$ cat src/rtl/pipe_ctrl_pkg.sv
// pipe_ctrl_pkg: shared definitions for the pipeline control unit.
//   - stall codes driven onto every pipeline register
//   - pending-redirect FSM state encodings
//   - per-cycle counter event bundle
//   - helper choosing the PC register code while a redirect is in flight
package pipe_ctrl_pkg;

  // Width of an architectural register address
  localparam int REG_AW = 5;

  // Per-register control code
  typedef enum logic [1:0] {
    STALL_NEXT = 2'b00,
    STALL_KEEP = 2'b01,
    STALL_ZERO = 2'b10
  } stall_code_e;

  // Pending-redirect state machine
  typedef enum logic [1:0] {
    ST_IDLE      = 2'b00,
    ST_PEND_CTRL = 2'b01,
    ST_PEND_EXC  = 2'b10
  } pend_state_e;

  // One flag per event counter, raised for the current cycle
  typedef struct packed {
    logic redirect;
    logic loaduse;
    logic fetch;
    logic backend;
  } cnt_evt_t;

  // During a redirect the PC register loads the target unless fetch is
  // stalled, in which case it holds and the redirect is deferred.
  function automatic stall_code_e lead_code(input logic fetch_stall);
    if (fetch_stall) begin
      return STALL_KEEP;
    end else begin
      return STALL_NEXT;
    end
  endfunction

endpackage

$ cat src/rtl/pipe_ctrl_if.sv
// pipe_ctrl_if: bundle between the datapath and the pipeline control unit.
//   master modport : datapath side (drives hazard/stall/redirect requests,
//                    receives per-register codes, redirect and counters)
//   slave modport  : pipe_ctrl side
// Signals:
//   src_rena/src_addr      decode source ports (5-bit address each)
//   prod_late/prod_waddr   late-result producers and their destinations
//   stall_req              per-stage stall requests, bit 0 = fetch
//   br_taken/jump/ctrl_target  resolved control redirect
//   exc_valid/exc_target   trap redirect from writeback
//   cnt_clr                synchronous counter clear
//   stall_ctrl             2-bit code per pipeline register (reg j at [2j+1:2j])
//   redirect_valid/redirect_pc  PC redirect this cycle
//   cnt_*                  saturating event counters
interface pipe_ctrl_if #(
  parameter int NSTAGE = 5,
  parameter int XLEN   = 64,
  parameter int NSRC   = 2,
  parameter int NPROD  = 2,
  parameter int CNT_W  = 32
);
  import pipe_ctrl_pkg::*;

  logic [NSRC-1:0]         src_rena;
  logic [REG_AW*NSRC-1:0]  src_addr;
  logic [NPROD-1:0]        prod_late;
  logic [REG_AW*NPROD-1:0] prod_waddr;
  logic [NSTAGE-1:0]       stall_req;
  logic                    br_taken;
  logic                    jump;
  logic [XLEN-1:0]         ctrl_target;
  logic                    exc_valid;
  logic [XLEN-1:0]         exc_target;
  logic                    cnt_clr;
  logic [2*NSTAGE-1:0]     stall_ctrl;
  logic                    redirect_valid;
  logic [XLEN-1:0]         redirect_pc;
  logic [CNT_W-1:0]        cnt_redirect;
  logic [CNT_W-1:0]        cnt_loaduse;
  logic [CNT_W-1:0]        cnt_fetch;
  logic [CNT_W-1:0]        cnt_backend;

  modport master (
    output src_rena, src_addr, prod_late, prod_waddr, stall_req,
           br_taken, jump, ctrl_target, exc_valid, exc_target, cnt_clr,
    input  stall_ctrl, redirect_valid, redirect_pc,
           cnt_redirect, cnt_loaduse, cnt_fetch, cnt_backend
  );

  modport slave (
    input  src_rena, src_addr, prod_late, prod_waddr, stall_req,
           br_taken, jump, ctrl_target, exc_valid, exc_target, cnt_clr,
    output stall_ctrl, redirect_valid, redirect_pc,
           cnt_redirect, cnt_loaduse, cnt_fetch, cnt_backend
  );

endinterface

$ cat src/rtl/pipe_ctrl_hazard_cmp.sv
// hazard_cmp: load-use detector. Compares every decode source port against
// every late producer and reduces the matches to a single flag.
// Ports:
//   src_rena   in  NSRC          source port i reads a register
//   src_addr   in  5*NSRC        source addresses, port i at [5i+4:5i]
//   prod_late  in  NPROD         producer k result not yet forwardable
//   prod_waddr in  5*NPROD       producer destination addresses
//   loaduse    out 1             some enabled source waits on a late producer
module hazard_cmp
  import pipe_ctrl_pkg::*;
#(
  parameter int NSRC  = 2,
  parameter int NPROD = 2
) (
  input  logic [NSRC-1:0]         src_rena,
  input  logic [REG_AW*NSRC-1:0]  src_addr,
  input  logic [NPROD-1:0]        prod_late,
  input  logic [REG_AW*NPROD-1:0] prod_waddr,
  output logic                    loaduse
);

  logic [NSRC*NPROD-1:0] match_s;

  // Register 0 is hardwired to zero and never creates a dependency.
  for (genvar gi = 0; gi < NSRC; gi++) begin : g_src
    for (genvar gk = 0; gk < NPROD; gk++) begin : g_prod
      assign match_s[gi*NPROD+gk] =
          src_rena[gi] & prod_late[gk] &
          (src_addr[REG_AW*gi +: REG_AW] == prod_waddr[REG_AW*gk +: REG_AW]) &
          (src_addr[REG_AW*gi +: REG_AW] != {REG_AW{1'b0}});
    end
  end

  assign loaduse = |match_s;

endmodule

$ cat src/rtl/pipe_ctrl.sv
// pipe_ctrl: stall/flush generation for an NSTAGE-register in-order pipeline.
// Drives a 2-bit NEXT/KEEP/ZERO code to each pipeline register (reg 0 = PC),
// issues PC redirects for traps and control transfers, defers a redirect
// while fetch is stalled, and counts redirect/stall activity.
// Ports:
//   clk    in  clock
//   rst_n  in  asynchronous active-low reset
//   bus    pipe_ctrl_if.slave: hazard, stall and redirect requests in;
//          stall_ctrl, redirect_valid/redirect_pc and counters out
// All outputs are combinational from the inputs and the registered state.
module pipe_ctrl
  import pipe_ctrl_pkg::*;
#(
  parameter int NSTAGE        = 5,
  parameter int XLEN          = 64,
  parameter int NSRC          = 2,
  parameter int NPROD         = 2,
  parameter int DEC_STAGE     = 1,
  parameter int RESOLVE_STAGE = 3,
  parameter int CNT_W         = 32
) (
  input  logic        clk,
  input  logic        rst_n,
  pipe_ctrl_if.slave  bus
);

  logic                loaduse_s;
  logic [NSTAGE-1:0]   sv_s;
  int                  hi_idx_s;
  logic                ctrl_live_s;
  logic                fetch_stall_s;
  pend_state_e         state_r;
  pend_state_e         state_nxt_s;
  logic [XLEN-1:0]     pend_tgt_r;
  logic [XLEN-1:0]     pend_tgt_nxt_s;
  logic [2*NSTAGE-1:0] stall_ctrl_s;
  logic                redirect_valid_s;
  logic [XLEN-1:0]     redirect_pc_s;
  cnt_evt_t            evt_s;
  logic [CNT_W-1:0]    cnt_redirect_r;
  logic [CNT_W-1:0]    cnt_loaduse_r;
  logic [CNT_W-1:0]    cnt_fetch_r;
  logic [CNT_W-1:0]    cnt_backend_r;

  function automatic logic [CNT_W-1:0] sat_inc(input logic [CNT_W-1:0] v);
    if (&v) begin
      return v;
    end else begin
      return v + CNT_W'(1);
    end
  endfunction

  hazard_cmp #(
    .NSRC  (NSRC),
    .NPROD (NPROD)
  ) u_hazard_cmp (
    .src_rena   (bus.src_rena),
    .src_addr   (bus.src_addr),
    .prod_late  (bus.prod_late),
    .prod_waddr (bus.prod_waddr),
    .loaduse    (loaduse_s)
  );

  // A trap from writeback suppresses any control transfer in the same cycle.
  assign ctrl_live_s   = (bus.br_taken | bus.jump) & ~bus.exc_valid;
  assign fetch_stall_s = bus.stall_req[0];

  // Effective stall vector: load-use appears as a stall of the decode stage
  always_comb begin
    sv_s            = bus.stall_req;
    sv_s[DEC_STAGE] = bus.stall_req[DEC_STAGE] | loaduse_s;
  end

  // Index of the youngest-stage (highest) stall, -1 when none
  always_comb begin
    hi_idx_s = -1;
    for (int r = 0; r < NSTAGE; r++) begin
      if (sv_s[r]) begin
        hi_idx_s = r;
      end else begin
        hi_idx_s = hi_idx_s;
      end
    end
  end

  // Priority encoder: register codes, redirect strobe, FSM next state, events
  always_comb begin
    state_nxt_s      = state_r;
    pend_tgt_nxt_s   = pend_tgt_r;
    stall_ctrl_s     = {NSTAGE{STALL_NEXT}};
    redirect_valid_s = 1'b0;
    evt_s            = '0;

    if (bus.exc_valid || (state_r == ST_PEND_EXC)) begin
      // Trap: squash everything behind the PC
      for (int r = 0; r < NSTAGE; r++) begin
        if (r == 0) begin
          stall_ctrl_s[2*r +: 2] = lead_code(fetch_stall_s);
        end else begin
          stall_ctrl_s[2*r +: 2] = STALL_ZERO;
        end
      end
      redirect_valid_s = ~fetch_stall_s;
      if (bus.exc_valid) begin
        // A fresh trap also overrides any deferred control redirect.
        if (fetch_stall_s) begin
          state_nxt_s    = ST_PEND_EXC;
          pend_tgt_nxt_s = bus.exc_target;
        end else begin
          state_nxt_s = ST_IDLE;
        end
      end else if (!fetch_stall_s) begin
        state_nxt_s = ST_IDLE;
      end else begin
        state_nxt_s = state_r;
      end
    end else if ((state_r == ST_PEND_CTRL) || ctrl_live_s) begin
      // Control transfer: squash up to the resolve stage, older work drains
      for (int r = 0; r < NSTAGE; r++) begin
        if (r == 0) begin
          stall_ctrl_s[2*r +: 2] = lead_code(fetch_stall_s);
        end else if (r <= RESOLVE_STAGE) begin
          stall_ctrl_s[2*r +: 2] = STALL_ZERO;
        end else begin
          stall_ctrl_s[2*r +: 2] = STALL_NEXT;
        end
      end
      redirect_valid_s = ~fetch_stall_s;
      if (state_r == ST_PEND_CTRL) begin
        // A new control redirect while one is pending is dropped.
        if (!fetch_stall_s) begin
          state_nxt_s = ST_IDLE;
        end else begin
          state_nxt_s = state_r;
        end
      end else if (fetch_stall_s) begin
        state_nxt_s    = ST_PEND_CTRL;
        pend_tgt_nxt_s = bus.ctrl_target;
      end else begin
        state_nxt_s = ST_IDLE;
      end
    end else if (|sv_s) begin
      // Freeze everything up to the youngest stall and insert a bubble after it
      for (int r = 0; r < NSTAGE; r++) begin
        if (r <= hi_idx_s) begin
          stall_ctrl_s[2*r +: 2] = STALL_KEEP;
        end else if (r == hi_idx_s + 1) begin
          stall_ctrl_s[2*r +: 2] = STALL_ZERO;
        end else begin
          stall_ctrl_s[2*r +: 2] = STALL_NEXT;
        end
      end
      evt_s.loaduse = loaduse_s & (hi_idx_s == DEC_STAGE);
      evt_s.backend = (hi_idx_s > DEC_STAGE);
      evt_s.fetch   = fetch_stall_s;
    end else begin
      evt_s.fetch = fetch_stall_s;
    end

    evt_s.redirect = redirect_valid_s;
  end

  // Redirect target: live trap first, then the deferred target, then control
  always_comb begin
    if (bus.exc_valid) begin
      redirect_pc_s = bus.exc_target;
    end else if (state_r != ST_IDLE) begin
      redirect_pc_s = pend_tgt_r;
    end else begin
      redirect_pc_s = bus.ctrl_target;
    end
  end

  // Pending-redirect state and target registers
  always_ff @(posedge clk or negedge rst_n) begin
    if (!rst_n) begin
      state_r    <= ST_IDLE;
      pend_tgt_r <= '0;
    end else begin
      state_r    <= state_nxt_s;
      pend_tgt_r <= pend_tgt_nxt_s;
    end
  end

  // Saturating event counters; clear wins over increment
  always_ff @(posedge clk or negedge rst_n) begin
    if (!rst_n) begin
      cnt_redirect_r <= '0;
      cnt_loaduse_r  <= '0;
      cnt_fetch_r    <= '0;
      cnt_backend_r  <= '0;
    end else if (bus.cnt_clr) begin
      cnt_redirect_r <= '0;
      cnt_loaduse_r  <= '0;
      cnt_fetch_r    <= '0;
      cnt_backend_r  <= '0;
    end else begin
      if (evt_s.redirect) cnt_redirect_r <= sat_inc(cnt_redirect_r);
      else                cnt_redirect_r <= cnt_redirect_r;
      if (evt_s.loaduse)  cnt_loaduse_r  <= sat_inc(cnt_loaduse_r);
      else                cnt_loaduse_r  <= cnt_loaduse_r;
      if (evt_s.fetch)    cnt_fetch_r    <= sat_inc(cnt_fetch_r);
      else                cnt_fetch_r    <= cnt_fetch_r;
      if (evt_s.backend)  cnt_backend_r  <= sat_inc(cnt_backend_r);
      else                cnt_backend_r  <= cnt_backend_r;
    end
  end

  assign bus.stall_ctrl     = stall_ctrl_s;
  assign bus.redirect_valid = redirect_valid_s;
  assign bus.redirect_pc    = redirect_pc_s;
  assign bus.cnt_redirect   = cnt_redirect_r;
  assign bus.cnt_loaduse    = cnt_loaduse_r;
  assign bus.cnt_fetch      = cnt_fetch_r;
  assign bus.cnt_backend    = cnt_backend_r;

endmodule

$ cat src/flat_wrapper.sv
// flat-port wrapper written by rule: the top's interface ports become plain ports
module pipe_ctrl_flat import pipe_ctrl_pkg::*;
#(
  parameter int NSTAGE        = 5,
  parameter int XLEN          = 64,
  parameter int NSRC          = 2,
  parameter int NPROD         = 2,
  parameter int DEC_STAGE     = 1,
  parameter int RESOLVE_STAGE = 3,
  parameter int CNT_W         = 32
)
  (clk, rst_n, bus_src_rena, bus_src_addr, bus_prod_late, bus_prod_waddr, bus_stall_req, bus_br_taken, bus_jump, bus_ctrl_target, bus_exc_valid, bus_exc_target, bus_cnt_clr, bus_stall_ctrl, bus_redirect_valid, bus_redirect_pc, bus_cnt_redirect, bus_cnt_loaduse, bus_cnt_fetch, bus_cnt_backend);
  pipe_ctrl_if #(.NSTAGE(NSTAGE), .XLEN(XLEN), .NSRC(NSRC), .NPROD(NPROD), .CNT_W(CNT_W)) bus_i ();
  input  logic clk;
  input  logic rst_n;
  input wire logic [$bits(bus_i.src_rena)-1:0] bus_src_rena;
  input wire logic [$bits(bus_i.src_addr)-1:0] bus_src_addr;
  input wire logic [$bits(bus_i.prod_late)-1:0] bus_prod_late;
  input wire logic [$bits(bus_i.prod_waddr)-1:0] bus_prod_waddr;
  input wire logic [$bits(bus_i.stall_req)-1:0] bus_stall_req;
  input wire logic [$bits(bus_i.br_taken)-1:0] bus_br_taken;
  input wire logic [$bits(bus_i.jump)-1:0] bus_jump;
  input wire logic [$bits(bus_i.ctrl_target)-1:0] bus_ctrl_target;
  input wire logic [$bits(bus_i.exc_valid)-1:0] bus_exc_valid;
  input wire logic [$bits(bus_i.exc_target)-1:0] bus_exc_target;
  input wire logic [$bits(bus_i.cnt_clr)-1:0] bus_cnt_clr;
  output wire logic [$bits(bus_i.stall_ctrl)-1:0] bus_stall_ctrl;
  output wire logic [$bits(bus_i.redirect_valid)-1:0] bus_redirect_valid;
  output wire logic [$bits(bus_i.redirect_pc)-1:0] bus_redirect_pc;
  output wire logic [$bits(bus_i.cnt_redirect)-1:0] bus_cnt_redirect;
  output wire logic [$bits(bus_i.cnt_loaduse)-1:0] bus_cnt_loaduse;
  output wire logic [$bits(bus_i.cnt_fetch)-1:0] bus_cnt_fetch;
  output wire logic [$bits(bus_i.cnt_backend)-1:0] bus_cnt_backend;
  assign bus_i.src_rena = bus_src_rena;
  assign bus_i.src_addr = bus_src_addr;
  assign bus_i.prod_late = bus_prod_late;
  assign bus_i.prod_waddr = bus_prod_waddr;
  assign bus_i.stall_req = bus_stall_req;
  assign bus_i.br_taken = bus_br_taken;
  assign bus_i.jump = bus_jump;
  assign bus_i.ctrl_target = bus_ctrl_target;
  assign bus_i.exc_valid = bus_exc_valid;
  assign bus_i.exc_target = bus_exc_target;
  assign bus_i.cnt_clr = bus_cnt_clr;
  assign bus_stall_ctrl = bus_i.stall_ctrl;
  assign bus_redirect_valid = bus_i.redirect_valid;
  assign bus_redirect_pc = bus_i.redirect_pc;
  assign bus_cnt_redirect = bus_i.cnt_redirect;
  assign bus_cnt_loaduse = bus_i.cnt_loaduse;
  assign bus_cnt_fetch = bus_i.cnt_fetch;
  assign bus_cnt_backend = bus_i.cnt_backend;
  pipe_ctrl #(.NSTAGE(NSTAGE), .XLEN(XLEN), .NSRC(NSRC), .NPROD(NPROD), .DEC_STAGE(DEC_STAGE), .RESOLVE_STAGE(RESOLVE_STAGE), .CNT_W(CNT_W)) u_core (.clk(clk), .rst_n(rst_n), .bus(bus_i));
endmodule
$ cat config.mk
export PLATFORM = asap7
export DESIGN_NAME = pipe_ctrl_flat
export DESIGN_NICKNAME = d
export VERILOG_FILES = /design/src/rtl/pipe_ctrl_pkg.sv /design/src/rtl/pipe_ctrl_if.sv /design/src/rtl/pipe_ctrl_hazard_cmp.sv /design/src/rtl/pipe_ctrl.sv /design/src/flat_wrapper.sv
export SDC_FILE = /design/constraint.sdc
export NUM_CORES = 1
export LEC_CHECK = 0
export BUFFER_PORTS_ARGS = -buffer_cell BUFx4_ASAP7_75t_R
export CAP_MARGIN = 15
export CORE_MARGIN = 1.2
export CORE_UTILIZATION = 55
export CORNER = TC
export CTS_CLUSTER_DIAMETER = 8
export DETAILED_ROUTE_END_ITERATION = 6
export HOLD_SLACK_MARGIN = 15.0
export PLACE_DENSITY_LB_ADDON = 0.12
export SLEW_MARGIN = 40
export SYNTH_ARGS = -nofsm -noshare
export SYNTH_HDL_FRONTEND = slang
export SYNTH_SLANG_ARGS = --single-unit
export TNS_END_PERCENT = 10
$ cat constraint.sdc
# times in ps, capacitances in fF
create_clock -name clk -period 473 [get_ports clk]
set_input_delay 23.65 -clock clk [delete_from_list [all_inputs] [get_ports clk]]
set_output_delay 23.65 -clock clk [all_outputs]
set_load 1 [all_outputs]
$ cat asap7_excerpts/config.mk
# From asap7/config.mk (excerpt)
# A value set with ?= is a default, which the design's own settings replace.
export DONT_USE_CELLS          = *x1p*_ASAP7* *xp*_ASAP7*
export DONT_USE_CELLS          += SDF* ICG*
export MIN_ROUTING_LAYER       ?= M2
export MIN_CLK_ROUTING_LAYER   ?= M4
export MAX_ROUTING_LAYER       ?= M7
$ cat asap7_excerpts/tech.lef
# From asap7/lef/asap7_tech_1x_201209.lef (excerpt)
LAYER M2
  TYPE ROUTING ;
  DIRECTION HORIZONTAL ;
  WIDTH 0.018 ;
  PITCH 0.045 0.036 ;
END M2
LAYER M3
  TYPE ROUTING ;
  DIRECTION VERTICAL ;
  PITCH 0.036 ;
  WIDTH 0.018 ;
END M3
LAYER M4
  TYPE ROUTING ;
  DIRECTION HORIZONTAL ;
  PITCH 0.048 ;
  WIDTH 0.024 ;
END M4
LAYER M5
  TYPE ROUTING ;
  DIRECTION VERTICAL ;
  PITCH 0.048 ;
  WIDTH 0.024 ;
END M5
LAYER M6
  TYPE ROUTING ;
  DIRECTION HORIZONTAL ;
  PITCH 0.064 ;
  WIDTH 0.032 ;
END M6
LAYER M7
  TYPE ROUTING ;
  DIRECTION VERTICAL ;
  PITCH 0.064 ;
  WIDTH 0.032 ;
  TYPE ROUTING ;
  DIRECTION VERTICAL ;
END M7
# From asap7/lef/asap7sc7p5t_28_R_1x_220121a.lef (excerpt)
SITE asap7sc7p5t
  CLASS CORE ;
  SIZE 0.054 BY 0.270 ;
END asap7sc7p5t
$ cat asap7_excerpts/setRC.tcl
# From asap7/setRC.tcl (excerpt)
# kohm/um and fF/um, for estimates until the routed wires are extracted.
set_layer_rc -layer M2 -resistance 4.62311E-02 -capacitance 1.84542E-01
set_layer_rc -layer M3 -resistance 3.63251E-02 -capacitance 1.53955E-01
set_layer_rc -layer M4 -resistance 2.03083E-02 -capacitance 1.89434E-01
set_layer_rc -layer M5 -resistance 1.93005E-02 -capacitance 1.71593E-01
set_layer_rc -layer M6 -resistance 1.18619E-02 -capacitance 1.76146E-01
set_layer_rc -layer M7 -resistance 1.25311E-02 -capacitance 1.47030E-01
set_wire_rc -signal -resistance 3.23151E-02 -capacitance 1.73323E-01
set_wire_rc -clock -resistance 5.13971E-02 -capacitance 1.44549E-01
$ cat asap7_excerpts/cells.lib
/* Excerpt of the cell library that the flow read, with its values unchanged. It holds, for a
   selection of cell families, the type with the most total area after synthesis (run 1). Some cells
   of the worst setup path after synthesis (run 1) are included. Delay tables are given for some
   arcs of that path, cut to the rows and columns near its slews and loads. Where several tables fit
   an arc's edges, the slowest sets its delay; tables that set no delay on this path are left out.
   Units and nominal conditions, the same in each file, are given once. Other cells, attributes and
   tables are omitted. */
/* asap7/lib/NLDM/asap7sc7p5t_OA_RVT_TT_nldm_211120.lib.gz */
library (asap7sc7p5t_OA_RVT_TT_nldm_211120) {
  delay_model : table_lookup;
  capacitive_load_unit (1,ff);
  leakage_power_unit : "1pW";
  time_unit : "1ps";
  voltage_unit : "1V";
  nom_temperature : 25;
  nom_voltage : 0.7;
  operating_conditions (PVT_0P7V_25C) {
    process : 1;
    temperature : 25;
    voltage : 0.7;
  }
  lu_table_template (delay_template_7x7_x1) {
    variable_1 : input_net_transition;
    variable_2 : total_output_net_capacitance;
  }
  cell (OA211x2_ASAP7_75t_R) {
    area : 0.11664;
    leakage_power () {
      value : 158.446;
    }
    pin (Y) {
      direction : output;
      function : "(A1 * B * C) + (A2 * B * C)";
    }
    pin (A1) {
      direction : input;
      capacitance : 0.488092;
    }
    pin (A2) {
      direction : input;
      capacitance : 0.516908;
    }
    pin (B) {
      direction : input;
      capacitance : 0.393812;
    }
    pin (C) {
      direction : input;
      capacitance : 0.404454;
    }
  }
  cell (OAI21x1_ASAP7_75t_R) {
    area : 0.11664;
    pin (Y) {
      direction : output;
      function : "(!A1 * !A2) + (!B)";
      timing () {
        related_pin : "B";
        timing_sense : negative_unate;
        timing_type : combinational;
        when : "(!A1 * A2)";
        cell_rise (delay_template_7x7_x1) {
          index_1 ("10, 20");
          index_2 ("0.72, 1.44");
          values ( \
            "7.60253, 9.22537", \
            "10.0604, 12.2765" \
          );
        }
      }
    }
    pin (A1) {
      direction : input;
      capacitance : 1.1124;
    }
    pin (A2) {
      direction : input;
      capacitance : 0.952497;
    }
    pin (B) {
      direction : input;
      capacitance : 1.25069;
    }
  }
}
/* asap7/lib/NLDM/asap7sc7p5t_SEQ_RVT_TT_nldm_220123.lib */
library (asap7sc7p5t_SEQ_RVT_TT_nldm_220123) {
  lu_table_template (delay_template_7x7) {
    variable_1 : input_net_transition;
    variable_2 : total_output_net_capacitance;
  }
  cell (DFFASRHQNx1_ASAP7_75t_R) {
    area : 0.37908;
    leakage_power () {
      value : 288.555;
    }
    pin (QN) {
      direction : output;
      function : "IQN";
      timing () {
        related_pin : "CLK";
        timing_sense : non_unate;
        timing_type : rising_edge;
        cell_fall (delay_template_7x7) {
          index_1 ("5, 10");
          index_2 ("1.44, 2.88, 5.76");
          values ( \
            "58.133, 67.2161, 80.6453", \
            "59.8579, 68.9454, 82.3745" \
          );
        }
      }
    }
    pin (CLK) {
      direction : input;
      capacitance : 0.462899;
    }
    pin (D) {
      direction : input;
      capacitance : 0.561679;
    }
    pin (RESETN) {
      direction : input;
      capacitance : 0.73979;
    }
    pin (SETN) {
      direction : input;
      capacitance : 1.07945;
    }
    ff (IQN,IQNN) {
      clear : "!SETN";
      clocked_on : "CLK";
      next_state : "!D";
      preset : "!RESETN";
    }
  }
}
/* asap7/lib/NLDM/asap7sc7p5t_SIMPLE_RVT_TT_nldm_211120.lib.gz */
library (asap7sc7p5t_SIMPLE_RVT_TT_nldm_211120) {
  lu_table_template (delay_template_7x7_x1) {
    variable_1 : input_net_transition;
    variable_2 : total_output_net_capacitance;
  }
  cell (AND3x1_ASAP7_75t_R) {
    area : 0.08748;
    leakage_power () {
      value : 100.76;
    }
    pin (Y) {
      direction : output;
      function : "(A * B * C)";
    }
    pin (A) {
      direction : input;
      capacitance : 0.589755;
    }
    pin (B) {
      direction : input;
      capacitance : 0.553015;
    }
    pin (C) {
      direction : input;
      capacitance : 0.55229;
    }
  }
  cell (NAND2x1_ASAP7_75t_R) {
    area : 0.08748;
    leakage_power () {
      value : 91.2355;
    }
    pin (Y) {
      direction : output;
      function : "(!A) + (!B)";
    }
    pin (A) {
      direction : input;
      capacitance : 0.990183;
    }
    pin (B) {
      direction : input;
      capacitance : 0.990331;
    }
  }
  cell (OR3x1_ASAP7_75t_R) {
    area : 0.08748;
    leakage_power () {
      value : 98.7865;
    }
    pin (Y) {
      direction : output;
      function : "(A) + (B) + (C)";
      timing () {
        related_pin : "C";
        timing_sense : positive_unate;
        timing_type : combinational;
        cell_fall (delay_template_7x7_x1) {
          index_1 ("10, 20, 40");
          index_2 ("0.72, 1.44");
          values ( \
            "29.074, 32.6708", \
            "31.1625, 34.7543", \
            "34.8504, 38.4776" \
          );
        }
      }
    }
    pin (A) {
      direction : input;
      capacitance : 0.591509;
    }
    pin (B) {
      direction : input;
      capacitance : 0.553062;
    }
    pin (C) {
      direction : input;
      capacitance : 0.553348;
    }
  }
  cell (OR4x2_ASAP7_75t_R) {
    area : 0.11664;
    pin (Y) {
      direction : output;
      function : "(A) + (B) + (C) + (D)";
      timing () {
        related_pin : "D";
        timing_sense : positive_unate;
        timing_type : combinational;
        cell_fall (delay_template_7x7_x1) {
          index_1 ("20, 40, 80");
          index_2 ("2.88, 5.76, 11.52");
          values ( \
            "53.0483, 60.4721, 72.4576", \
            "56.423, 63.8221, 75.8434", \
            "62.1038, 69.6292, 81.6375" \
          );
        }
      }
    }
    pin (A) {
      direction : input;
      capacitance : 0.594252;
    }
    pin (B) {
      direction : input;
      capacitance : 0.551577;
    }
    pin (C) {
      direction : input;
      capacitance : 0.548324;
    }
    pin (D) {
      direction : input;
      capacitance : 0.565738;
    }
  }
}
* Cells and area after synthesis (run 1), for the excerpt's cell types
Cells by type:
- DFFASRHQNx1 | count 194, area 73.542 um^2
- AND3x1 | count 140, area 12.247 um^2
- OR3x1 | count 125, area 10.935 um^2
- NAND2x1 | count 121, area 10.585 um^2
- OA211x2 | count 84, area 9.798 um^2
- OAI21x1 | count 31, area 3.616 um^2
- OR4x2 | count 2, area 0.233 um^2
- types not in the excerpt (30) | count 773, area 66.149 um^2
- total | count 1470, area 187.105 um^2

* Cell delays on the worst setup path before layout (run 1)
OpenSTA, ideal clock, no wires.
Launch: path kind reg2reg, clock arrival at the launching flip-flop 0.0 ps
Arcs:
- DFFASRHQNx1 | arc CLK->QN, edge in and out rise->fall, slew at the input 0.0 ps, fanout 5, output load 4.39 fF, cell delay 72.6 ps, arrival at the output 72.6 ps
- OR5x1 | arc D->Y, edge in and out fall->fall, slew at the input 47.8 ps, fanout 4, output load 2.16 fF, cell delay 60.7 ps, arrival at the output 133.2 ps
- OR4x1 | arc C->Y, edge in and out fall->fall, slew at the input 26.8 ps, fanout 4, output load 2.18 fF, cell delay 47.8 ps, arrival at the output 181.0 ps
- OR4x2 | arc D->Y, edge in and out fall->fall, slew at the input 24.3 ps, fanout 7, output load 5.91 fF, cell delay 61.5 ps, arrival at the output 242.5 ps
- OR4x1 | arc C->Y, edge in and out fall->fall, slew at the input 33.1 ps, fanout 3, output load 2.05 fF, cell delay 48.4 ps, arrival at the output 290.9 ps
- OR2x2 | arc B->Y, edge in and out fall->fall, slew at the input 23.4 ps, fanout 3, output load 2.61 fF, cell delay 31.1 ps, arrival at the output 322.1 ps
- OR3x1 | arc C->Y, edge in and out fall->fall, slew at the input 15.6 ps, fanout 1, output load 1.25 fF, cell delay 32.9 ps, arrival at the output 355.0 ps
- OAI21x1 | arc B->Y, edge in and out fall->rise, slew at the input 15.9 ps, fanout 1, output load 0.56 fF, cell delay 8.6 ps, arrival at the output 363.6 ps
At the end point: arrival time 363.6 ps, data required time 445.0 ps, setup slack 81.4 ps

==> summary.md, run 1 <==
| Metric | Value |
|---|---|
| Outcome | `finished clean` |
| CTS tree | `done` |
| 1st-pass router iterations | `4` |
| Beginning of the critical path | `u_core.state_r[0]$_DFFE_PN0P_` |
| Worst Clk Skew | `7.03 ps` |
| GRT overflow | `0` |
| CTS sink cnt | `just under 200` |
| Setup slack, reg-to-reg | `41 ps` |
| CP max stage delay | `63 ps` |
| Cts bufs inserted | `17` |
| Worst endpoint required time | `449 ps` |
| Minimum clock period after layout | `between 400 and 500 ps` |
| Max Freq | `2.28 GHz` |
| Synth Warn # | `1` |
| TNS Setup | `0 ps` |
| Max Cap Viol | `0` |
| Vias in the first global route | `~16000` |
| Tcrit/Tclk final | `92.8%` |
| Sequential fraction of the synthesis area | `39.3%` |
| RSZ-0062 raised after global routing | `false` |
| # nets final | `between 2000 and 2500` |
| Final count of pins violating max slew | `0` |
| Area growth syn-to-layout | `39.8%` |
| Final ANT Viol Nets | `0` |
| Avg Inst Size Synth | `0.127 um^2` |
| Top Ports | `366` |
| Worst r2r dst | `u_core.bus.cnt_loaduse[20]$_DFFE_PN0P_` |
| First-pass GRT wire length | `slightly below 8 mm` |
| WHS | `approximately 19 ps` |
| Count of final setup violators | `0` |
| Core area | `332 um^2` |
| IO buf count | `about 360` |
| VDD IR max | `between 2 and 3 mV` |
| Hold Path Stages | `6` |
| Synth Instances | `1470` |
| Routed WL | `slightly above 5 mm` |
| Die Footprint | `434 um^2` |
| CTS root buffer | `BUFx4` |
| Skew-Pair Late Insertion Delay | `89 ps` |
| Final hold vios | `0` |
| Slowest cell on crit path | `DFFASRHQNx1` |
| Worst hold-check path type | `in2reg` |
| Crit Path Class | `reg2out` |
| Worst reg2reg path startpoint | `u_core.bus.cnt_loaduse[1]$_DFFE_PN0P_` |
| Critical Path AT | `415 ps` |
| Leak Pwr | `217 nW` |
| Share of layout cells above drive strength 1 | `43.1%` |
| Fillers | `around 1600` |
| Reg2Reg Depth | `7` |
| Vias/cell | `7.16` |
| DRT iter0 DRCs | `between 300 and 400` |
| Register Area | `73.5 um^2` |
| Netlist cell types | `37` |
| Fin cells | `around 2400` |
| Crit. End Element | `primary output` |
| Slew margin rel. | `40.7%` |
| CTS H-tree depth | `4` |
| Maximum number of pins on one net before global-route repair | `108` |
| Synthesized cell area | `~190 um^2` |
| DIE WIDTH | `between 20 and 25 um` |
| Rows | `67` |
| End of the critical path | `bus_redirect_pc[11]` |
| Starting Density | `56.3%` |
| All-Layer GR Usage | `13.8%` |
| Worst Tran Pin Value | `190 ps` |
| Worst path cell trace | `BUFx5 > AND2x4 > BUFx3 > NOR2x1 > OR3x1 > OA21x2 > BUFx4` |
| Via count | `~17000` |
| Clock-pin slew on the worst setup and hold paths | `19 ps` |
| DP Wirelength | `3.48 mm` |
| Max clock buf depth | `2` |
| ANT cells | `0` |
| Fin util | `78.8%` |
| Gpl congestion | `approximately 0.57` |
| Multi-input gate area | `97.3 um^2` |
| PwrDens | `4410 nW/um^2` |
| CP max FO | `68` |
| DRC | `0` |
| Cell count after placement | `2092` |
| Avg WL per Cell | `2.10 um` |
| Startpoint Class | `flip-flop` |
| Die Y | `~21 um` |
| Post-synthesis register bit count | `194` |
-- report_power, final --
group	internal [W]	switching [W]	total [W]
Combinational	0.000217	0.000173	0.000391
Clock	0.000174	0.000201	0.000375
Sequential	0.000359	0.0000291	0.000388
-- placed cells by master (no fill, tap or decap), types with 4 or more instances in the layout --
| cell | instances |
|---|---|
| AND2x2 | 25 |
| AND3x1 | 140 |
| AND4x1 | 14 |
| AND5x1 | 8 |
| AO21x1 | 33 |
| AOI21x1 | 79 |
| BUFx10 | 18 |
| BUFx2 | 310 |
| BUFx3 | 8 |
| BUFx4 | 364 |
| BUFx6f | 12 |
| DFFASRHQNx1 | 194 |
| INVx1 | 210 |
| INVx5 | 4 |
| NAND2x1 | 121 |
| NOR2x1 | 87 |
| OA211x2 | 84 |
| OA21x2 | 71 |
| OAI21x1 | 31 |
| OR2x2 | 28 |
| OR3x1 | 125 |
| OR4x1 | 40 |
| OR5x1 | 20 |
| TIEHIx1 | 194 |
| XNOR2x2 | 39 |
-- registers in the layout, indices dropped and copies added (netlist names) --
name,count
u_core.bus.cnt_backend,32
u_core.bus.cnt_fetch,32
u_core.bus.cnt_loaduse,32
u_core.bus.cnt_redirect,32
u_core.pend_tgt_r,64
u_core.state_r,2
-- repair_timing --
item | in CTS | in global routing
resized for setup | 2 | 5
endpoints found under the setup margin | 52 | 57
endpoints found under the hold margin | 138 | 12
hold buffers | 299 | 11
gates cloned | 0 | 0
setup buffers | 0 | 0
-- stage by stage --
| stage | instance area (um^2) | setup WS, ps | power [W] |
|---|---|---|---|
| after floorplan | 196 | 81.4 | 0.000596 |
| after global placement | 233 | 54.3 | 0.000705 |
| after detailed placement | 233 | 48.8 | 0.000709 |
| after CTS | 261 | 2.37 | 0.00115 |
| after global routing | 262 | 19.6 | 0.00119 |
| final | 262 | 34.0 | 0.00115 |
-- cell type report --
class	count	share of cell area, %
Clock buffer	18	1.35
Clock inverter	13	0.881
Inverter	213	3.58
Multi-Input combinational cell	967	37.2
Sequential cell	194	28.1
Tap cell	134	1.49
Tie cell	195	3.26
Timing Repair Buffer	699	24.1
-- synth_stat cells --
cell type / count / area [um^2]
OR4x1: 40 / 4.08
BUFx3: 2 / 0.175
BUFx2: 91 / 6.63
DFFASRHQNx1: 194 / 73.5
OA21x2: 71 / 7.25
AOI211x1: 3 / 0.525
AOI221x1: 1 / 0.204
AND4x1: 14 / 1.43
XNOR2x1: 2 / 0.350
XNOR2x2: 39 / 6.25
AOI21x1: 79 / 9.21
OR3x2: 2 / 0.204
OR3x1: 125 / 10.9
AO21x1: 34 / 2.97
NAND3x1: 2 / 0.321
TIELOx1: 1 / 0.0437
OA211x2: 84 / 9.80
AND5x1: 8 / 0.933
OAI21x1: 31 / 3.62
AND3x2: 1 / 0.102
AO31x2: 1 / 0.233
TIEHIx1: 1 / 0.0437
NOR2x1: 87 / 7.61
OR2x2: 28 / 2.45
BUFx4f: 1 / 0.117
INVx1: 212 / 9.27
AND2x2: 26 / 2.27
NOR3x1: 2 / 0.321
INVx2: 1 / 0.0583
OR5x1: 20 / 2.33
OR4x2: 2 / 0.233
AND2x4: 1 / 0.146
XOR2x2: 1 / 0.160
NAND2x1: 121 / 10.6
OAI22x1: 1 / 0.146
AND3x1: 140 / 12.2
NOR3x2: 1 / 0.292
-- per-layer routing --
layer	routed length, um	part of all wire [%]	GRT usage, %
M2	1640	32	30.7
M3	2510	49	28.4
M4	730	14	4.50
M5	230	4.5	4.07
M6	0	0	0
M7	2	0.039	0
-- logic make-up after synthesis --
kind of cell	after synthesis	synth area share, %
simple gates	620	30.2
buf+inv	307	8.69
compound gates	305	18.1
flops	194	39.3
xor+xnor	42	3.62
other cells	2	0.0468
-- worst min-delay path by stage --
stage	start	endpoint	slack, ps
finish	bus_exc_target[47]	u_core.pend_tgt_r[47]$_DFFE_PN0P_	19
global route	bus_exc_target[47]	u_core.pend_tgt_r[47]$_DFFE_PN0P_	15
CTS	bus_exc_target[47]	u_core.pend_tgt_r[47]$_DFFE_PN0P_	15
detailed placement	rst_n	u_core.bus.cnt_loaduse[19]$_DFFE_PN0P_	35
global placement	rst_n	u_core.bus.cnt_loaduse[17]$_DFFE_PN0P_	36
floorplan	rst_n	u_core.bus.cnt_backend[0]$_DFFE_PN0P_	2
-- critical path: cells and delay by family, from the launching register on --
kind	cells	cell delay [ps]
simple gates	3	100
compound gates	1	19
flops	1	63
buf+inv	3	130
Power figures use the tool's default switching activity.
==> run 2, diff against run 1 <==
--- a/config.mk
+++ b/config.mk
@@ -5,7 +5,7 @@
 export SDC_FILE = /design/constraint.sdc
 export NUM_CORES = 1
 export LEC_CHECK = 0
-export BUFFER_PORTS_ARGS = -buffer_cell BUFx4_ASAP7_75t_R
+export BUFFER_PORTS_ARGS = -buffer_cell BUFx2_ASAP7_75t_R
 export CAP_MARGIN = 15
 export CORE_MARGIN = 1.2
 export CORE_UTILIZATION = 55
@@ -14,6 +14,7 @@
 export DETAILED_ROUTE_END_ITERATION = 6
 export HOLD_SLACK_MARGIN = 15.0
 export PLACE_DENSITY_LB_ADDON = 0.12
+export REMOVE_ABC_BUFFERS = 1
 export SLEW_MARGIN = 40
 export SYNTH_ARGS = -nofsm -noshare
 export SYNTH_HDL_FRONTEND = slang
==> summary.md, run 2 (same netlist as run 1, synthesis figures left out) <==
| Metric | Value |
|---|---|
| Skew-Pair Late Insertion Delay | `89 ps (about the same)` |
| Total power | `0.00115 W (-0.12%)` |
| CP delay by family, top | `buffers and inverters` |
| Worst reg2reg path startpoint | `u_core.state_r[0]$_DFFE_PN0P_` |
| Starting Density | `56.3% (unchanged)` |
| Fillers | `1591 (+0.70%)` |
| Crit. End Element | `flip-flop` |
| Most common cell on crit path | `BUFx2` |
| DIE WIDTH | `20.8 um (unchanged)` |
| Top Ports | `366 (unchanged)` |
| All-Layer GR Usage | `14.4% (+0.55 points)` |
| DRC | `0 (unchanged)` |
| M3 WL | `2.56 mm (+2.0%)` |
| CTS root buffer | `BUFx4` |
| Worst Setup Slack, final | `-1.40 ps (-35.4 ps)` |
| Gpl congestion | `0.584 (+1.9%)` |
| Die Footprint | `434 um^2 (unchanged)` |
| GRT overflow | `0 (unchanged)` |
| Worst r2r dst | `u_core.pend_tgt_r[46]$_DFFE_PN0P_` |
| Largest register FFs | `64 (unchanged)` |
| Max Freq | `2.11 GHz (-7.5%)` |
| Routed WL | `5.33 mm (+4.2%)` |
| Minimum clock period after layout | `474 ps (+35.4 ps)` |
| ANT cells | `0 (unchanged)` |
| Die Y | `20.8 um (unchanged)` |
| Slowest cell on crit path | `BUFx3` |
| CP max FO | `94 (+38%)` |
| WP buf/inv | `4 (+1)` |
| Design Area, Final | `259 um^2 (-1.1%)` |
| Area growth syn-to-layout | `38.2%` |
| Critical Path AT | `542 ps (+127 ps)` |
| CTS tree | `done` |
| Worst Tran Pin Value | `261 ps (+71.3 ps)` |
| CP max stage delay | `90 ps (+27 ps)` |
| Post-Place Worst Slack | `46.1 ps (-2.65 ps)` |
| Setup bufs post-CTS | `0 (unchanged)` |
| Worst endpoint required time | `541 ps (+91 ps)` |
| Hold Path Stages | `5 (-1)` |
| Slew margin rel. | `18.4% (-22 points)` |
| Final ANT Viol Nets | `0 (unchanged)` |
| Max clock buf depth | `2 (unchanged)` |
| DRT iter0 DRCs | `520 (+41%)` |
| Crit Path Class | `reg2reg` |
| VDD IR max | `2.60 mV (-3.1%)` |
| Setup slack, reg-to-reg | `-1 ps (-43 ps)` |
| Vias in the first global route | `16448 (+2.1%)` |
| Worst hold-check path type | `in2reg` |
| PwrDens | `4460 nW/um^2 (+1.0%)` |
| Leak Pwr | `200 nW (-8.0%)` |
| Biggest register | `u_core.pend_tgt_r` |
| Worst Clk Skew | `6.98 ps (-0.0501 ps)` |
| Vias/cell | `7.17 (+0.20%)` |
| Cts bufs inserted | `17 (unchanged)` |
| Failing checks | `setup timing` |
| WHS Endpoint | `u_core.state_r[1]$_DFFE_PN0P_` |
| IO buf count | `364 (unchanged)` |
| Clock-pin slew on the worst setup and hold paths | `19 ps (about the same)` |
| Via count | `18111 (+4.0%)` |
| Hold_sp | `bus_stall_req[0]` |
| Rows | `67 (unchanged)` |
| M2 wire length | `1.70 mm (+3.8%)` |
| M4 routed WL | `818 um (+12%)` |
| First-pass GRT wire length | `8.22 mm (+3.6%)` |
| Reg2Reg Depth | `8 (+1)` |
| Maximum number of pins on one net before global-route repair | `107 (-0.93%)` |
| Worst path cell trace | `BUFx3 > AO21x2 > BUFx6f > NAND2x1 > OA211x2 > BUFx2 > AOI21x1 > BUFx2` |
| Avg WL per Cell | `2.11 um (+0.33%)` |
| Tcrit/Tclk final | `100% (+7.5 points)` |
| CTS sink cnt | `194 (unchanged)` |
| RSZ-0062 raised after global routing | `false` |
| Outcome | `finished, violations left` |
| 1st-pass router iterations | `4 (unchanged)` |
| Max Cap Viol | `0 (unchanged)` |
| Final count of pins violating max slew | `0 (unchanged)` |
| Share of layout cells above drive strength 1 | `45.3% (+2.2 points)` |
| Most common cell after layout, fill and taps aside | `BUFx2` |
| Core area | `332 um^2 (unchanged)` |
| Placed Area | `222 um^2 (-4.8%)` |
| TNS Setup | `-1.40 ps (-1.40 ps)` |
| CTS H-tree depth | `4 (unchanged)` |
| Most frequent cells in the layout | `BUFx2, INVx1, DFFASRHQNx1, TIEHIx1, AND3x1` |
| Count of final setup violators | `1 (+1)` |
| Startpoint Class | `flip-flop` |
| # nets final | `2542 (+3.8%)` |
| DP Wirelength | `3.38 mm (-2.9%)` |
| Final hold vios | `0 (unchanged)` |
run 2: cell types whose count changed in the layout (fill, tap and decap cells not counted), sizes merged:
cell,change
CKINVDC,+1
INV,+1
BUF,+91
run 2: stage by stage:
stage / util, % / hold slack (ps) / std cells
finish: 77.9 / 20.0 / 2526
global route: 77.9 / 16.7 / 2526
CTS: 77.5 / 16.2 / 2523
detailed placement: 66.8 / 22.7 / 2089
global placement: 66.6 / 22.7 / 2084
floorplan: - / 2.49 / 1569
run 2: per-layer routing:
metal	part of all wire [%]	GRT usage, %
M7	0.075	0.0909
M6	0.019	0
M5	4.5	4.16
M4	15	5.01
M3	48	28.5
M2	32	32.8
run 2: worst register-to-register path, stage by stage (launching register included):
cell,delay (ps)
DFFASRHQNx1,69
BUFx3,90
AO21x2,52
BUFx6f,43
NAND2x1,97
OA211x2,48
BUFx2,23
AOI21x1,12
BUFx2,21
run 2: final cells by class:
| cell class | count | area, um^2 | area share, % |
|---|---|---|---|
| multi-input cells | 967 | 97.3 | 37.6 |
| flip-flops and latches | 194 | 73.5 | 28.4 |
| repair buffers | 791 | 59.8 | 23.1 |
| inverters | 213 | 9.36 | 3.62 |
| tie cells | 195 | 8.53 | 3.30 |
| well taps | 134 | 3.91 | 1.51 |
| clock buffers | 17 | 3.37 | 1.30 |
| clock inverters | 15 | 2.76 | 1.07 |
run 2: worst max-delay path by stage:
stage	start	end	slack, ps	cells past startpoint
2_1_floorplan	u_core.state_r[1]$_DFFE_PN0P_	u_core.pend_tgt_r[0]$_DFFE_PN0P_	-320	4
3_3_place_gp	u_core.bus.cnt_loaduse[19]$_DFFE_PN0P_	u_core.bus.cnt_loaduse[18]$_DFFE_PN0P_	51	7
3_5_place_dp	u_core.bus.cnt_loaduse[19]$_DFFE_PN0P_	u_core.bus.cnt_loaduse[18]$_DFFE_PN0P_	46	7
4_1_cts	u_core.state_r[1]$_DFFE_PN0P_	bus_redirect_pc[17]	6	7
5_1_grt	u_core.state_r[1]$_DFFE_PN0P_	bus_redirect_pc[33]	15	7
6_report	u_core.state_r[0]$_DFFE_PN0P_	u_core.pend_tgt_r[46]$_DFFE_PN0P_	-1	8
run 2: repair_timing:
item | CTS | global route
endpoints found under the hold margin | 280 | 0
hold buffers | 402 | 0
setup endpoints to repair | 36 | 35
gates resized for setup | 2 | 2
run 2: power breakdown:
part | total [W] | internal, W | switching [W]
Combinational | 0.000383 | 0.000202 | 0.000180
Clock | 0.000381 | 0.000171 | 0.000210
Sequential | 0.000388 | 0.000359 | 0.0000296
Total | 0.00115 | 0.000732 | 0.000420
==> run 3, diff against run 2 <==
--- a/config.mk
+++ b/config.mk
@@ -7,6 +7,7 @@
 export LEC_CHECK = 0
 export BUFFER_PORTS_ARGS = -buffer_cell BUFx2_ASAP7_75t_R
 export CAP_MARGIN = 15
+export CORE_ASPECT_RATIO = 1.25
 export CORE_MARGIN = 1.2
 export CORE_UTILIZATION = 55
 export CORNER = TC
==> summary.md, run 3 (same netlist as run 1, synthesis figures left out) <==
| Metric | Value |
|---|---|
| Outcome | `finished clean` |
| ANT cells | `0 (unchanged)` |
| Multi-input gate area | `97.2 um^2 (about the same)` |
| WP buf/inv | `3 (-1)` |
| All-Layer GR Usage | `14.7% (+0.37 points)` |
| Avg WL per Cell | `2.16 um (+2.2%)` |
| Startpoint Class | `flip-flop` |
| Share of layout cells above drive strength 1 | `45.2% (-0.069 points)` |
| First-pass GRT wire length | `8.55 mm (+4.0%)` |
| Slowest cell on crit path | `AND2x2` |
| Fillers | `1533 (-3.6%)` |
| RSZ-0062 raised after global routing | `false` |
| Maximum number of pins on one net before global-route repair | `87 (-19%)` |
| Starting Density | `56.3% (about the same)` |
| Post-Place Worst Slack | `48.3 ps (+2.13 ps)` |
| Crit. End Element | `primary output` |
| WHS | `20.0 ps (-0.00460 ps)` |
| Top Ports | `366 (unchanged)` |
| Worst hold-check path type | `in2async` |
| Biggest register | `u_core.pend_tgt_r` |
| CTS sink cnt | `194 (unchanged)` |
| Routed WL | `5.48 mm (+2.7%)` |
| Core area | `332 um^2 (about the same)` |
| Count of final setup violators | `0 (-1)` |
| Reg2Reg Depth | `7 (-1)` |
| CP max stage delay | `67 ps (-23 ps)` |
| M3 WL | `2.77 mm (+8.1%)` |
| Setup bufs post-CTS | `0 (unchanged)` |
| Cell count after placement | `2104 (+0.72%)` |
| Worst Setup Slack, final | `21.0 ps (+22.4 ps)` |
| Total power | `0.00115 W (-0.49%)` |
| Worst Clk Skew | `6.59 ps (-0.384 ps)` |
| TNS Setup | `0 ps (+1.40 ps)` |
| VDD IR max | `2.60 mV (+0.24%)` |
| Critical Path AT | `428 ps (-114 ps)` |
| Die Footprint | `435 um^2 (+0.13%)` |
| Register Area | `73.5 um^2 (unchanged)` |
| Gpl congestion | `0.571 (-2.3%)` |
| CP delay by family, top | `buffers and inverters` |
| M4 routed WL | `848 um (+3.7%)` |
| Minimum clock period after layout | `452 ps (-22.4 ps)` |
| Most common cell after layout, fill and taps aside | `BUFx2` |
| Area growth syn-to-layout | `37.7%` |
| Tcrit/Tclk final | `95.6% (-4.7 points)` |
| Worst endpoint required time | `449 ps (-91 ps)` |
| Max Cap Viol | `0 (unchanged)` |
| DRC | `0 (unchanged)` |
| Vias/cell | `7.17 (about the same)` |
| Most frequent cells in the layout | `BUFx2, INVx1, DFFASRHQNx1, TIEHIx1, AND3x1` |
| Max clock buf depth | `2 (unchanged)` |
| Via count | `18194 (+0.46%)` |
| Cts bufs inserted | `17 (unchanged)` |
| Cell depth of the worst setup path | `7 (-1)` |
| Max Freq | `2.21 GHz (+5.0%)` |
| GRT overflow | `0 (unchanged)` |
| Slew margin rel. | `40.0% (+22 points)` |
| Crit Path Class | `reg2out` |
| CTS tree | `done` |
| Fin cells | `2539 (+0.51%)` |
| DP Wirelength | `3.47 mm (+2.8%)` |
| Worst path cell trace | `BUFx5 > AND2x2 > BUFx3 > NOR2x1 > OR3x1 > OA21x2 > BUFx2` |
| IO buf count | `364 (unchanged)` |
| # nets final | `2540 (-0.079%)` |
| Leak Pwr | `200 nW (-0.17%)` |
| Vias in the first global route | `16804 (+2.2%)` |
| 1st-pass router iterations | `4 (unchanged)` |
| PwrDens | `4450 nW/um^2 (-0.15%)` |
| Rows | `75 (+12%)` |
| Final ANT Viol Nets | `0 (unchanged)` |
| CTS root buffer | `BUFx4` |
| DIE WIDTH | `18.9 um (-9.3%)` |
| DRT iter0 DRCs | `369 (-29%)` |
| Final hold vios | `0 (unchanged)` |
| Skew-Pair Late Insertion Delay | `88 ps (about the same)` |
| CTS H-tree depth | `4 (unchanged)` |
| CP max FO | `65 (-31%)` |
| Worst Tran Pin Value | `192 ps (-68.8 ps)` |
| Clock-pin slew on the worst setup and hold paths | `18 ps (about the same)` |
| Largest register FFs | `64 (unchanged)` |
| Die Y | `23.0 um (+10%)` |
| M2 wire length | `1.66 mm (-2.5%)` |
| Final count of pins violating max slew | `0 (unchanged)` |
==> run 3: cell count changes in the layout (fill, tap and decap cells not counted), sizes merged <==
| cell | before | now |
|---|---|---|
| CKINVDC | 5 | 0 |
| BUF | 808 | 810 |
==> run 3: path summary, 6_finish.rpt <==
path | from | endpoint | slack, ps
setup / recovery | u_core.state_r[1]$_DFFE_PN0P_ | bus_redirect_pc[7] | 21
hold / removal | rst_n | u_core.bus.cnt_backend[18]$_DFFE_PN0P_ | 20
setup reg to reg | u_core.bus.cnt_loaduse[19]$_DFFE_PN0P_ | u_core.bus.cnt_loaduse[20]$_DFFE_PN0P_ | 38
hold reg to reg | u_core.bus.cnt_fetch[31]$_DFFE_PN0P_ | u_core.bus.cnt_fetch[31]$_DFFE_PN0P_ | 60
max in group asynchronous | rst_n | u_core.bus.cnt_redirect[19]$_DFFE_PN0P_ | 373
min in group clk | bus_src_rena[1] | u_core.bus.cnt_loaduse[10]$_DFFE_PN0P_ | 22
==> run 3: final cells by class <==
| type | instances | share of cell area (%) |
|---|---|---|
| Clock inverter | 10 | 0.351 |
| Multi-Input combinational cell | 967 | 37.7 |
| Inverter | 213 | 3.64 |
| Tie cell | 195 | 3.31 |
| Clock buffer | 21 | 1.60 |
| Tap cell | 150 | 1.70 |
| Timing Repair Buffer | 789 | 23.1 |
| Sequential cell | 194 | 28.5 |
==> run 3: worst register-to-register path: stages, from the launching register on <==
cell and delay [ps]:
DFFASRHQNx1 80, OR4x1 64, OR3x1 36, OR3x1 45, OR3x1 82, AND2x2 48, NAND3x1 26, OA211x2 36
==> run 3: through the flow <==
stage	util, %	area [um^2]
after floorplan	-	189
after global placement	66.7	222
after detailed placement	66.9	222
after CTS	77.2	257
after global routing	77.5	258
final	77.5	258
==> run 3: routing by layer <==
layer / vias to the layer above / global-route usage (%)
M1: 6591 / -
M2: 9569 / 31.5
M3: 1823 / 31.2
M4: 209 / 5.55
M5: 2 / 3.73
M6: 0 / 0
M7: - / 0
==> run 3: where the power goes <==
| part | total [W] | internal [W] | switching [W] |
|---|---|---|---|
| Sequential | 0.000389 | 0.000359 | 0.0000293 |
| Clock | 0.000374 | 0.000190 | 0.000184 |
| Combinational | 0.000384 | 0.000202 | 0.000182 |
| Total | 0.00115 | 0.000751 | 0.000395 |
==> run 3: repair_timing <==
action	CTS	global route
hold buffers	400	0
endpoints found under the setup margin	11	20
endpoints found under the hold margin	153	0
